`config.mk`:
```
export PLATFORM = asap7
export DESIGN_NAME = cb_addr_gen
export DESIGN_NICKNAME = d
export VERILOG_FILES = /design/src/rtl/cb_addr_gen_pkg.sv /design/src/rtl/cb_slot_counter.sv /design/src/rtl/cb_addr_gen.sv
export SDC_FILE = /design/constraint.sdc
export NUM_CORES = 1
export LEC_CHECK = 0
export BUFFER_PORTS_ARGS = -buffer_cell BUFx4_ASAP7_75t_R
export CAP_MARGIN = 30
export CORE_MARGIN = 1
export CORE_UTILIZATION = 40
export CORNER = TC
export DETAILED_ROUTE_END_ITERATION = 8
export SLEW_MARGIN = 20
export SYNTH_ARGS = -nofsm -noshare
export SYNTH_HDL_FRONTEND = slang
export SYNTH_SLANG_ARGS = --single-unit
```
`constraint.sdc`:
```
# times in ps, capacitances in fF
create_clock -name clk -period 275 [get_ports clk]
set_input_delay 27.5 -clock clk [delete_from_list [all_inputs] [get_ports clk]]
set_output_delay 27.5 -clock clk [all_outputs]
set_load 1 [all_outputs]
```
`src/rtl/cb_addr_gen_pkg.sv`:
```
// Shared constants, FSM encoding and lane-mask helper for the CB address generator and shifter.
package cb_addr_gen_pkg;

  localparam int L             = 4;
  localparam int CB_AW         = 19;
  localparam int ROW_LEN       = 10;
  localparam int STATE_CNT_MAX = 5;
  localparam int ROW_STRIDE    = 6;
  localparam int SC_W          = $clog2(STATE_CNT_MAX + 1);

  typedef enum logic [1:0] {
    ST_IDLE = 2'd0,
    ST_RUN  = 2'd1,
    ST_DONE = 2'd2
  } state_e;

  // Low min(sc+1, L) lanes enabled.
  function automatic logic [L-1:0] lane_mask(input logic [SC_W-1:0] sc);
    logic [L-1:0] m;
    for (int i = 0; i < L; i++) m[i] = (i <= int'(sc));
    return m;
  endfunction

endpackage

```
`src/rtl/cb_slot_counter.sv`:
```
// Slot/group counter pair: walks STATE_CNT_MAX+1 slots per group up to a latched last group.
module cb_slot_counter
  import cb_addr_gen_pkg::*;
(
  input  logic               clk,
  input  logic               sys_rst,
  input  logic               i_load,
  input  logic [ROW_LEN-1:0] i_last_grp,
  input  logic               i_advance,
  output logic [SC_W-1:0]    o_state_cnt,
  output logic               o_grp_lsb,
  output logic               o_slot_wrap,
  output logic               o_last_slot
);

  logic [SC_W-1:0]    r_state_cnt;
  logic [ROW_LEN-1:0] r_group_cnt;
  logic [ROW_LEN-1:0] r_last_grp;
  logic               w_slot_wrap;
  logic               w_last_grp_hit;

  assign w_slot_wrap    = (r_state_cnt == SC_W'(STATE_CNT_MAX));
  assign w_last_grp_hit = (r_group_cnt == r_last_grp);

  // NOTE: state registers use non-blocking assignments so every flop samples pre-edge values.
  always_ff @(posedge clk) begin
    if (!sys_rst) begin
      r_state_cnt <= '0;
      r_group_cnt <= '0;
      r_last_grp  <= '0;
    end else if (i_load) begin
      r_state_cnt <= '0;
      r_group_cnt <= '0;
      r_last_grp  <= i_last_grp;
    end else if (i_advance) begin
      if (w_slot_wrap) begin
        r_state_cnt <= '0;
        // Group counter parks on the last group, so an all-ones last group never overflows.
        if (!w_last_grp_hit) r_group_cnt <= r_group_cnt + 1'b1;
      end else begin
        r_state_cnt <= r_state_cnt + 1'b1;
      end
    end
  end

  assign o_state_cnt = r_state_cnt;
  assign o_grp_lsb   = r_group_cnt[0];
  assign o_slot_wrap = w_slot_wrap;
  assign o_last_slot = w_slot_wrap && w_last_grp_hit;

endmodule

```
`src/rtl/cb_addr_gen.sv`:
```
// Upstream address sequencer for the CB bank address shifter: FSM, row base accumulator, output registers.
module cb_addr_gen
  import cb_addr_gen_pkg::*;
(
  input  logic               clk,
  input  logic               sys_rst,
  input  logic               start,
  input  logic               stall,
  input  logic [ROW_LEN-1:0] landmark_num,
  input  logic [CB_AW-1:0]   base_addr,
  output logic [CB_AW-1:0]   din,
  output logic [L-1:0]       CB_en,
  output logic               group_cnt_0,
  output logic               busy,
  output logic               done
);

  state_e           r_state, w_state_nxt;
  logic [CB_AW-1:0] r_row_base;
  logic [CB_AW-1:0] r_din, w_din_nxt;
  logic [L-1:0]     r_cb_en, w_cb_en_nxt;
  logic             r_grp0, w_grp0_nxt;
  logic             r_busy, w_busy_nxt;
  logic             r_done, w_done_nxt;
  logic             w_load, w_advance;
  logic [SC_W-1:0]  w_state_cnt;
  logic             w_grp_lsb, w_slot_wrap, w_last_slot;

  cb_slot_counter u_slot_counter (
    .clk         (clk),
    .sys_rst     (sys_rst),
    .i_load      (w_load),
    .i_last_grp  (landmark_num),
    .i_advance   (w_advance),
    .o_state_cnt (w_state_cnt),
    .o_grp_lsb   (w_grp_lsb),
    .o_slot_wrap (w_slot_wrap),
    .o_last_slot (w_last_slot)
  );

  // NOTE: every always_comb output gets a default first, so no path can infer a latch.
  always_comb begin
    w_state_nxt = r_state;
    w_din_nxt   = r_din;
    w_cb_en_nxt = r_cb_en;
    w_grp0_nxt  = r_grp0;
    w_busy_nxt  = r_busy;
    w_done_nxt  = 1'b0;
    w_load      = 1'b0;
    w_advance   = 1'b0;
    unique case (r_state)
      ST_IDLE: begin
        w_din_nxt   = '0;
        w_cb_en_nxt = '0;
        w_grp0_nxt  = 1'b0;
        w_busy_nxt  = 1'b0;
        if (start) begin
          w_load      = 1'b1;
          w_state_nxt = ST_RUN;
        end
      end
      ST_RUN: begin
        if (!stall) begin
          w_advance   = 1'b1;
          w_din_nxt   = r_row_base + CB_AW'(w_state_cnt);
          w_cb_en_nxt = lane_mask(w_state_cnt);
          w_grp0_nxt  = w_grp_lsb;
          w_busy_nxt  = 1'b1;
          if (w_last_slot) w_state_nxt = ST_DONE;
        end
      end
      ST_DONE: begin
        w_cb_en_nxt = '0;
        w_busy_nxt  = 1'b1;
        w_done_nxt  = 1'b1;
        w_state_nxt = ST_IDLE;
      end
      default: w_state_nxt = ST_IDLE;
    endcase
  end

  always_ff @(posedge clk) begin
    if (!sys_rst) begin
      r_state    <= ST_IDLE;
      r_row_base <= '0;
      r_din      <= '0;
      r_cb_en    <= '0;
      r_grp0     <= 1'b0;
      r_busy     <= 1'b0;
      r_done     <= 1'b0;
    end else begin
      r_state <= w_state_nxt;
      r_din   <= w_din_nxt;
      r_cb_en <= w_cb_en_nxt;
      r_grp0  <= w_grp0_nxt;
      r_busy  <= w_busy_nxt;
      r_done  <= w_done_nxt;
      if (w_load) r_row_base <= base_addr;
      else if (w_advance && w_slot_wrap && !w_last_slot) r_row_base <= r_row_base + CB_AW'(ROW_STRIDE);
    end
  end

  assign din         = r_din;
  assign CB_en       = r_cb_en;
  assign group_cnt_0 = r_grp0;
  assign busy        = r_busy;
  assign done        = r_done;

endmodule

```
==> results.cfg, run 1 <==
[sta]
hold_viol_final = 0
max_slew_margin_pct = 72.84
post-route-period-util_pct = 99.34
max_freq_ghz = 3.661
worst_pin_slew_ps = 86.91
tns_ps = 0
fin_skew_ps = 3.943
setup_ws_ps = 1.818
slew_viol_final = 0
finalSetupViolCount = 0
min_period_ps = 273.2
grt_setup_unrepaired = true

[critical_path]
end_kind = flop
slowest_stage = DFFHQNx1
worstPathRequired_ps = 327
r2r_start = u_slot_counter.r_group_cnt[3]
cp-start-kind = flop
arrival_ps = 325
rr_worst_depth = 6
critPathKind = reg -> reg
critPathMaxStageDelay_ps = 61
cp_cell_sequence = BUFx3 -> OR4x1 -> OR2x2 -> OR5x1 -> OAI21x1 -> AND3x1
crit_path_start = u_slot_counter.r_group_cnt[3]
cp_max_fo = 4

[die]
die-area_um2 = 203.0
die_h_um = 14.25
die_w_um = 14.25
start_util_pct = 40.47
ios = 59
core-area_um2 = 148.3
num_rows = 45

[final_layout]
n_antenna_cell = 0
utilization_pct = 51.97
drive_gt1_share_pct = 48.46
nNetsFinal = 646
nFillCells = 821
area_growth_pct = 28.40
final_area_um2 = 77.06

[global_route]
gr-usage-m4_pct = 2.216
grt_pass1_vias = 4556
grt_usage_pct = 8.667
grt_util_m3_pct = 17.72
grt_max_degree = 39
busiest_layer = M2
grt_pass1_wl_um = 2186
grt_use_m2_pct = 19.05
overflow = 0

[place]
gp_congestion = 0.5614
io_buffers = 58
post_dp_cell_area_um2 = 73.05
dp_hpwl_um = 1085
post-place-ws_ps = -9.774

[pwr]
ir_worst_vdd_v = 0.002445
p_leak_nw = 78.01
powerDensity_nw_per_um2 = 8974

[route]
via_count = 4911
drc = 0
wl_per_cell_um = 1.986
wl_um = 1404
first_iter_violations = 117
final_antenna_net_count = 0
drtPass1Iterations = 4
viasPerCell = 6.946

[yosys]
avgSynthCellArea_um2 = 0.1269
syn_nets = 507
seq_area_frac_synth_pct = 34.01
netlist_instances = 473
async_flop_share_pct = 0
netlist_area_um2 = 60.01
ys_ff_latch = 70
synth_ff_type = DFFHQNx1
synth_cell_types = 43
synth_warnings = 1

[status]
status = finished, final reports clean

[clock_tree]
clock-sinks = 70
insertion_delay_ps = 64
cts_tree = built
cts_made_buffers = 9
htree_levels = 3
cts_root_buffer = BUFx4
cts.clk_slew.worst_paths_ps = 23
clock_path_buffers = 2

[run]
drv_cap = 0

[hold_path]
holdPathStages = 4
min_from = base_addr[6]
hold_class = in -> reg
==> synth_stat cells (all sizes together), types with 2 or more instances <==
library cell	number	area (um^2)
AND2	19	1.662
AND3	25	2.187
AND4	10	1.021
AND5	5	0.5832
AO21	16	1.400
AO22	2	0.2624
AO221	3	0.4374
AO31	5	1.166
AO32	17	1.983
AOI21	3	0.3499
AOI211	4	0.6998
AOI22	2	0.2916
BUF	29	2.377
DFFHQN	70	20.41
INV	62	2.712
NAND2	31	2.770
NOR2	10	0.8748
OA21	23	2.347
OA211	25	2.916
OA31	2	0.4374
OAI21	11	1.283
OAI22	2	0.2916
OR2	11	1.021
OR3	33	2.887
OR4	16	1.677
OR5	3	0.3499
XNOR2	18	2.901
XOR2	8	1.283
==> flip-flops by register name, summed over array words and instances (netlist names), 2 cells and up <==
| name | flops |
|---|---|
| CB_en | 4 |
| din | 19 |
| r_row_base | 19 |
| r_state | 2 |
| u_slot_counter.o_state_cnt | 3 |
| u_slot_counter.r_group_cnt | 10 |
| u_slot_counter.r_last_grp | 10 |
==> worst max-delay path, delay by kind of cell, from the launching register on <==
family,cells,cell delay [ps]
simple gates,4,156
buf+inv,1,27
compound gates,1,17
flops,1,61
==> repair_timing <==
action / 4_1_cts / 5_1_grt
resized for setup: 1 / 12
gates cloned: 0 / 1
pin swaps: 5 / 15
hold buffers: 12 / 1
endpoints found under the hold margin: 12 / 1
setup buffers: 4 / 7
endpoints found under the setup margin: 16 / 27
==> path summary, 6_finish.rpt <==
kind	endpoint	slack [ps]
setup / recovery	u_slot_counter.r_group_cnt[9]	2
hold reg to reg	CB_en[0]	54
setup reg to reg	u_slot_counter.r_group_cnt[9]	2
hold / removal	r_row_base[6]	6
==> per-stage QoR <==
step           power (mW)  hold slack [ps]  cells
2_1_floorplan      0.4385            40.34    473
6_report           0.6915            5.752    707
4_1_cts            0.6889        0.0007563    699
3_3_place_gp       0.4851            52.58    667
5_1_grt            0.7109            3.631    707
3_5_place_dp       0.4858            54.19    667
==> per-layer routing <==
| metal | up-vias | wire [um] |
|---|---|---|
| M7 | - | 0 |
| M6 | 0 | 0 |
| M5 | 0 | 46 |
| M4 | 50 | 102 |
| M3 | 262 | 699 |
| M2 | 2645 | 556 |
| M1 | 1954 | - |
==> power by group <==
group / switching (mW) / leakage (nW) / internal, mW
clock network: 0.109 / 2.01 / 0.100
registers: 0.0102 / 15.6 / 0.315
logic: 0.0699 / 60.4 / 0.0868
==> final cells by class <==
class | instances | area (um^2) | area share, %
Clock inverter | 2 | 0.1458 | 0.1892
Clock buffer | 14 | 1.545 | 2.006
Timing Repair Buffer | 157 | 14.84 | 19.26
Multi-Input combinational cell | 312 | 34.74 | 45.09
Inverter | 62 | 2.726 | 3.538
Sequential cell | 70 | 20.43 | 26.51
Tap cell | 90 | 2.624 | 3.406
==> cells by family after synthesis <==
family	Yosys count	synth area share [%]
AOI/OAI and AO/OA	120	24.61
and+or+nand+nor	165	25.58
DFF	70	34.01
xor gates and xnor gates	26	6.973
adders and majority gates	1	0.3401
buffers and inverters	91	8.479
==> layout by cell type, fill, tap and decap left out, types with 3 or more instances in the layout <==
master / count
BUFx3: 77
DFFHQNx1: 69
BUFx4: 67
INVx1: 61
OR3x1: 31
NAND2x1: 30
OA211x2: 25
AND3x1: 24
OA21x2: 23
AND2x2: 18
XNOR2x2: 17
AO32x1: 17
AO21x1: 15
BUFx2: 15
OR4x1: 13
OAI21x1: 11
NOR2x1: 10
AND4x1: 9
OR2x2: 9
XOR2x2: 8
BUFx6f: 8
AND5x1: 5
AO31x2: 5
AOI211x1: 4
AOI21x1: 3
AO221x1: 3
OR5x1: 3
OR4x2: 3
BUFx4f: 3
No activity file was read; power rests on OpenSTA's default activity.
==> run 2: changes to the inputs <==
- PLACE_DENSITY: default -> 0.7
==> results.cfg, run 2 (same netlist as run 1, synthesis figures left out) <==
[hold_path]
hold_class = in -> reg

[critical_path]
cp_max_fo = 6
cp-start-kind = flop
rrSetupSlack_ps = -3
end_kind = flop
r2r_start = u_slot_counter.r_group_cnt[5]
rr_worst_depth = 5
arrival_ps = 337
worstPathRequired_ps = 334
critPathKind = reg -> reg
crit_path_start = u_slot_counter.r_group_cnt[5]
crit_end = r_row_base[9]
r2r-end = r_row_base[9]

[status]
status = finished with violations
violations = negative setup slack

[clock_tree]
insertion_delay_ps = 66
htree_levels = 3
cts.clk_slew.worst_paths_ps = 24
cts_root_buffer = BUFx4
clock-sinks = 70
cts_made_buffers = 9
clock_path_buffers = 2
cts_tree = built

[sta]
max_slew_margin_pct = 71.32
finalSetupViolCount = 7
slew_viol_final = 0
fin_hold_ws_ps = 5.549
worst_pin_slew_ps = 91.78
grt_setup_unrepaired = true
setup_ws_ps = -2.933
post-route-period-util_pct = 101.1
max_freq_ghz = 3.598
min_period_ps = 277.9
tns_ps = -8.517
fin_skew_ps = 5.629
hold_viol_final = 0

[pwr]
seqPwrFrac_pct = 45.0
p_switching_mw = 0.1942
total_power_mw = 0.7229
combinationalPowerShare_pct = 21.4
clkPwrFrac_pct = 33.5
swShare_pct = 26.87
powerDensity_nw_per_um2 = 9441
p_leak_nw = 77.36
intPower_mw = 0.5286
ir_worst_vdd_v = 0.002468

[die]
core-area_um2 = 148.3
die_w_um = 14.25
num_rows = 45
die_h_um = 14.25
die-area_um2 = 203.0
ios = 59
start_util_pct = 40.47

[place]
dp_hpwl_um = 1056
io_buffers = 58
gp_congestion = 0.5628
post_dp_cell_area_um2 = 72.40

[final_layout]
drive_gt1_share_pct = 47.69
final_cell_mix = DFFHQNx1, BUFx4, BUFx3
nNetsFinal = 635
final_area_um2 = 76.57
regArea_um2 = 20.43
multi_input_area_um2 = 34.70
final_common_cell = DFFHQNx1
nFillCells = 771
utilization_pct = 51.64
n_antenna_cell = 0
area_growth_pct = 27.60

[global_route]
grt_usage_pct = 8.496
grt_max_degree = 36
grt_pass1_vias = 4587
grt_pass1_wl_um = 2158
overflow = 0

[route]
final_antenna_net_count = 0
viasPerCell = 7.003
wl_per_cell_um = 1.970
drc = 0
wl_um = 1371
drtPass1Iterations = 4
via_count = 4874
first_iter_violations = 141

[run]
drv_cap = 0
==> run 2: cell type report <==
cell class | instances | share of cell area, %
Clock inverter | 3 | 0.3237
Timing Repair Buffer | 146 | 18.35
Tap cell | 90 | 3.427
Inverter | 62 | 3.561
Sequential cell | 70 | 26.68
Multi-Input combinational cell | 312 | 45.32
Clock buffer | 13 | 2.342
==> run 2: routing by layer <==
layer  vias to the layer above  wire length (um)  track usage (%)
M6                           0                 0                0
M7                           -                 0                0
M3                         263               711            17.89
M4                          45               112            2.855
M1                        1931                 -                -
M2                        2635               506            18.19
M5                           0                40            2.227
==> run 2: power by group through the flow <==
stage	sequential [mW]	clock, mW	combinational (mW)
finish	0.326	0.242	0.155
detailed placement	0.338	0	0.146
global route	0.326	0.253	0.161
floorplan	0.339	0	0.0990
global placement	0.338	0	0.144
CTS	0.326	0.243	0.151
==> run 2: worst min path at each step <==
stage                  startpoint             end  slack (ps)  cells past startpoint
floorplan           base_addr[14]  r_row_base[14]          40                      2
global placement         CB_en[0]        CB_en[0]          53                      1
detailed placement       CB_en[0]        CB_en[0]          53                      1
CTS                  base_addr[6]   r_row_base[6]           5                      4
global route         base_addr[6]   r_row_base[6]           2                      4
finish               base_addr[6]   r_row_base[6]           6                      4
==> run 2: critical path, cell delays in order (launching register included) <==
cell and delay (ps):
DFFHQNx1 63, XOR2x2 32, OR4x1 44, OR3x2 49
AO21x2 41, AO33x2 42
==> run 2: what timing repair did <==
item,in CTS,in global routing
hold buffers,13,0
cloned,0,2
setup endpoints to repair,18,20
resized for setup,7,6
setup buffers,4,4
pin swaps,5,26
endpoints found under the hold margin,13,0
==> run 2: stage by stage <==
step                worst slack (ps)  std cells
floorplan                     0.1395        473
global placement              -5.565        657
detailed placement            -5.537        657
CTS                          -0.4596        690
global route                  -5.497        696
finish                        -2.933        696
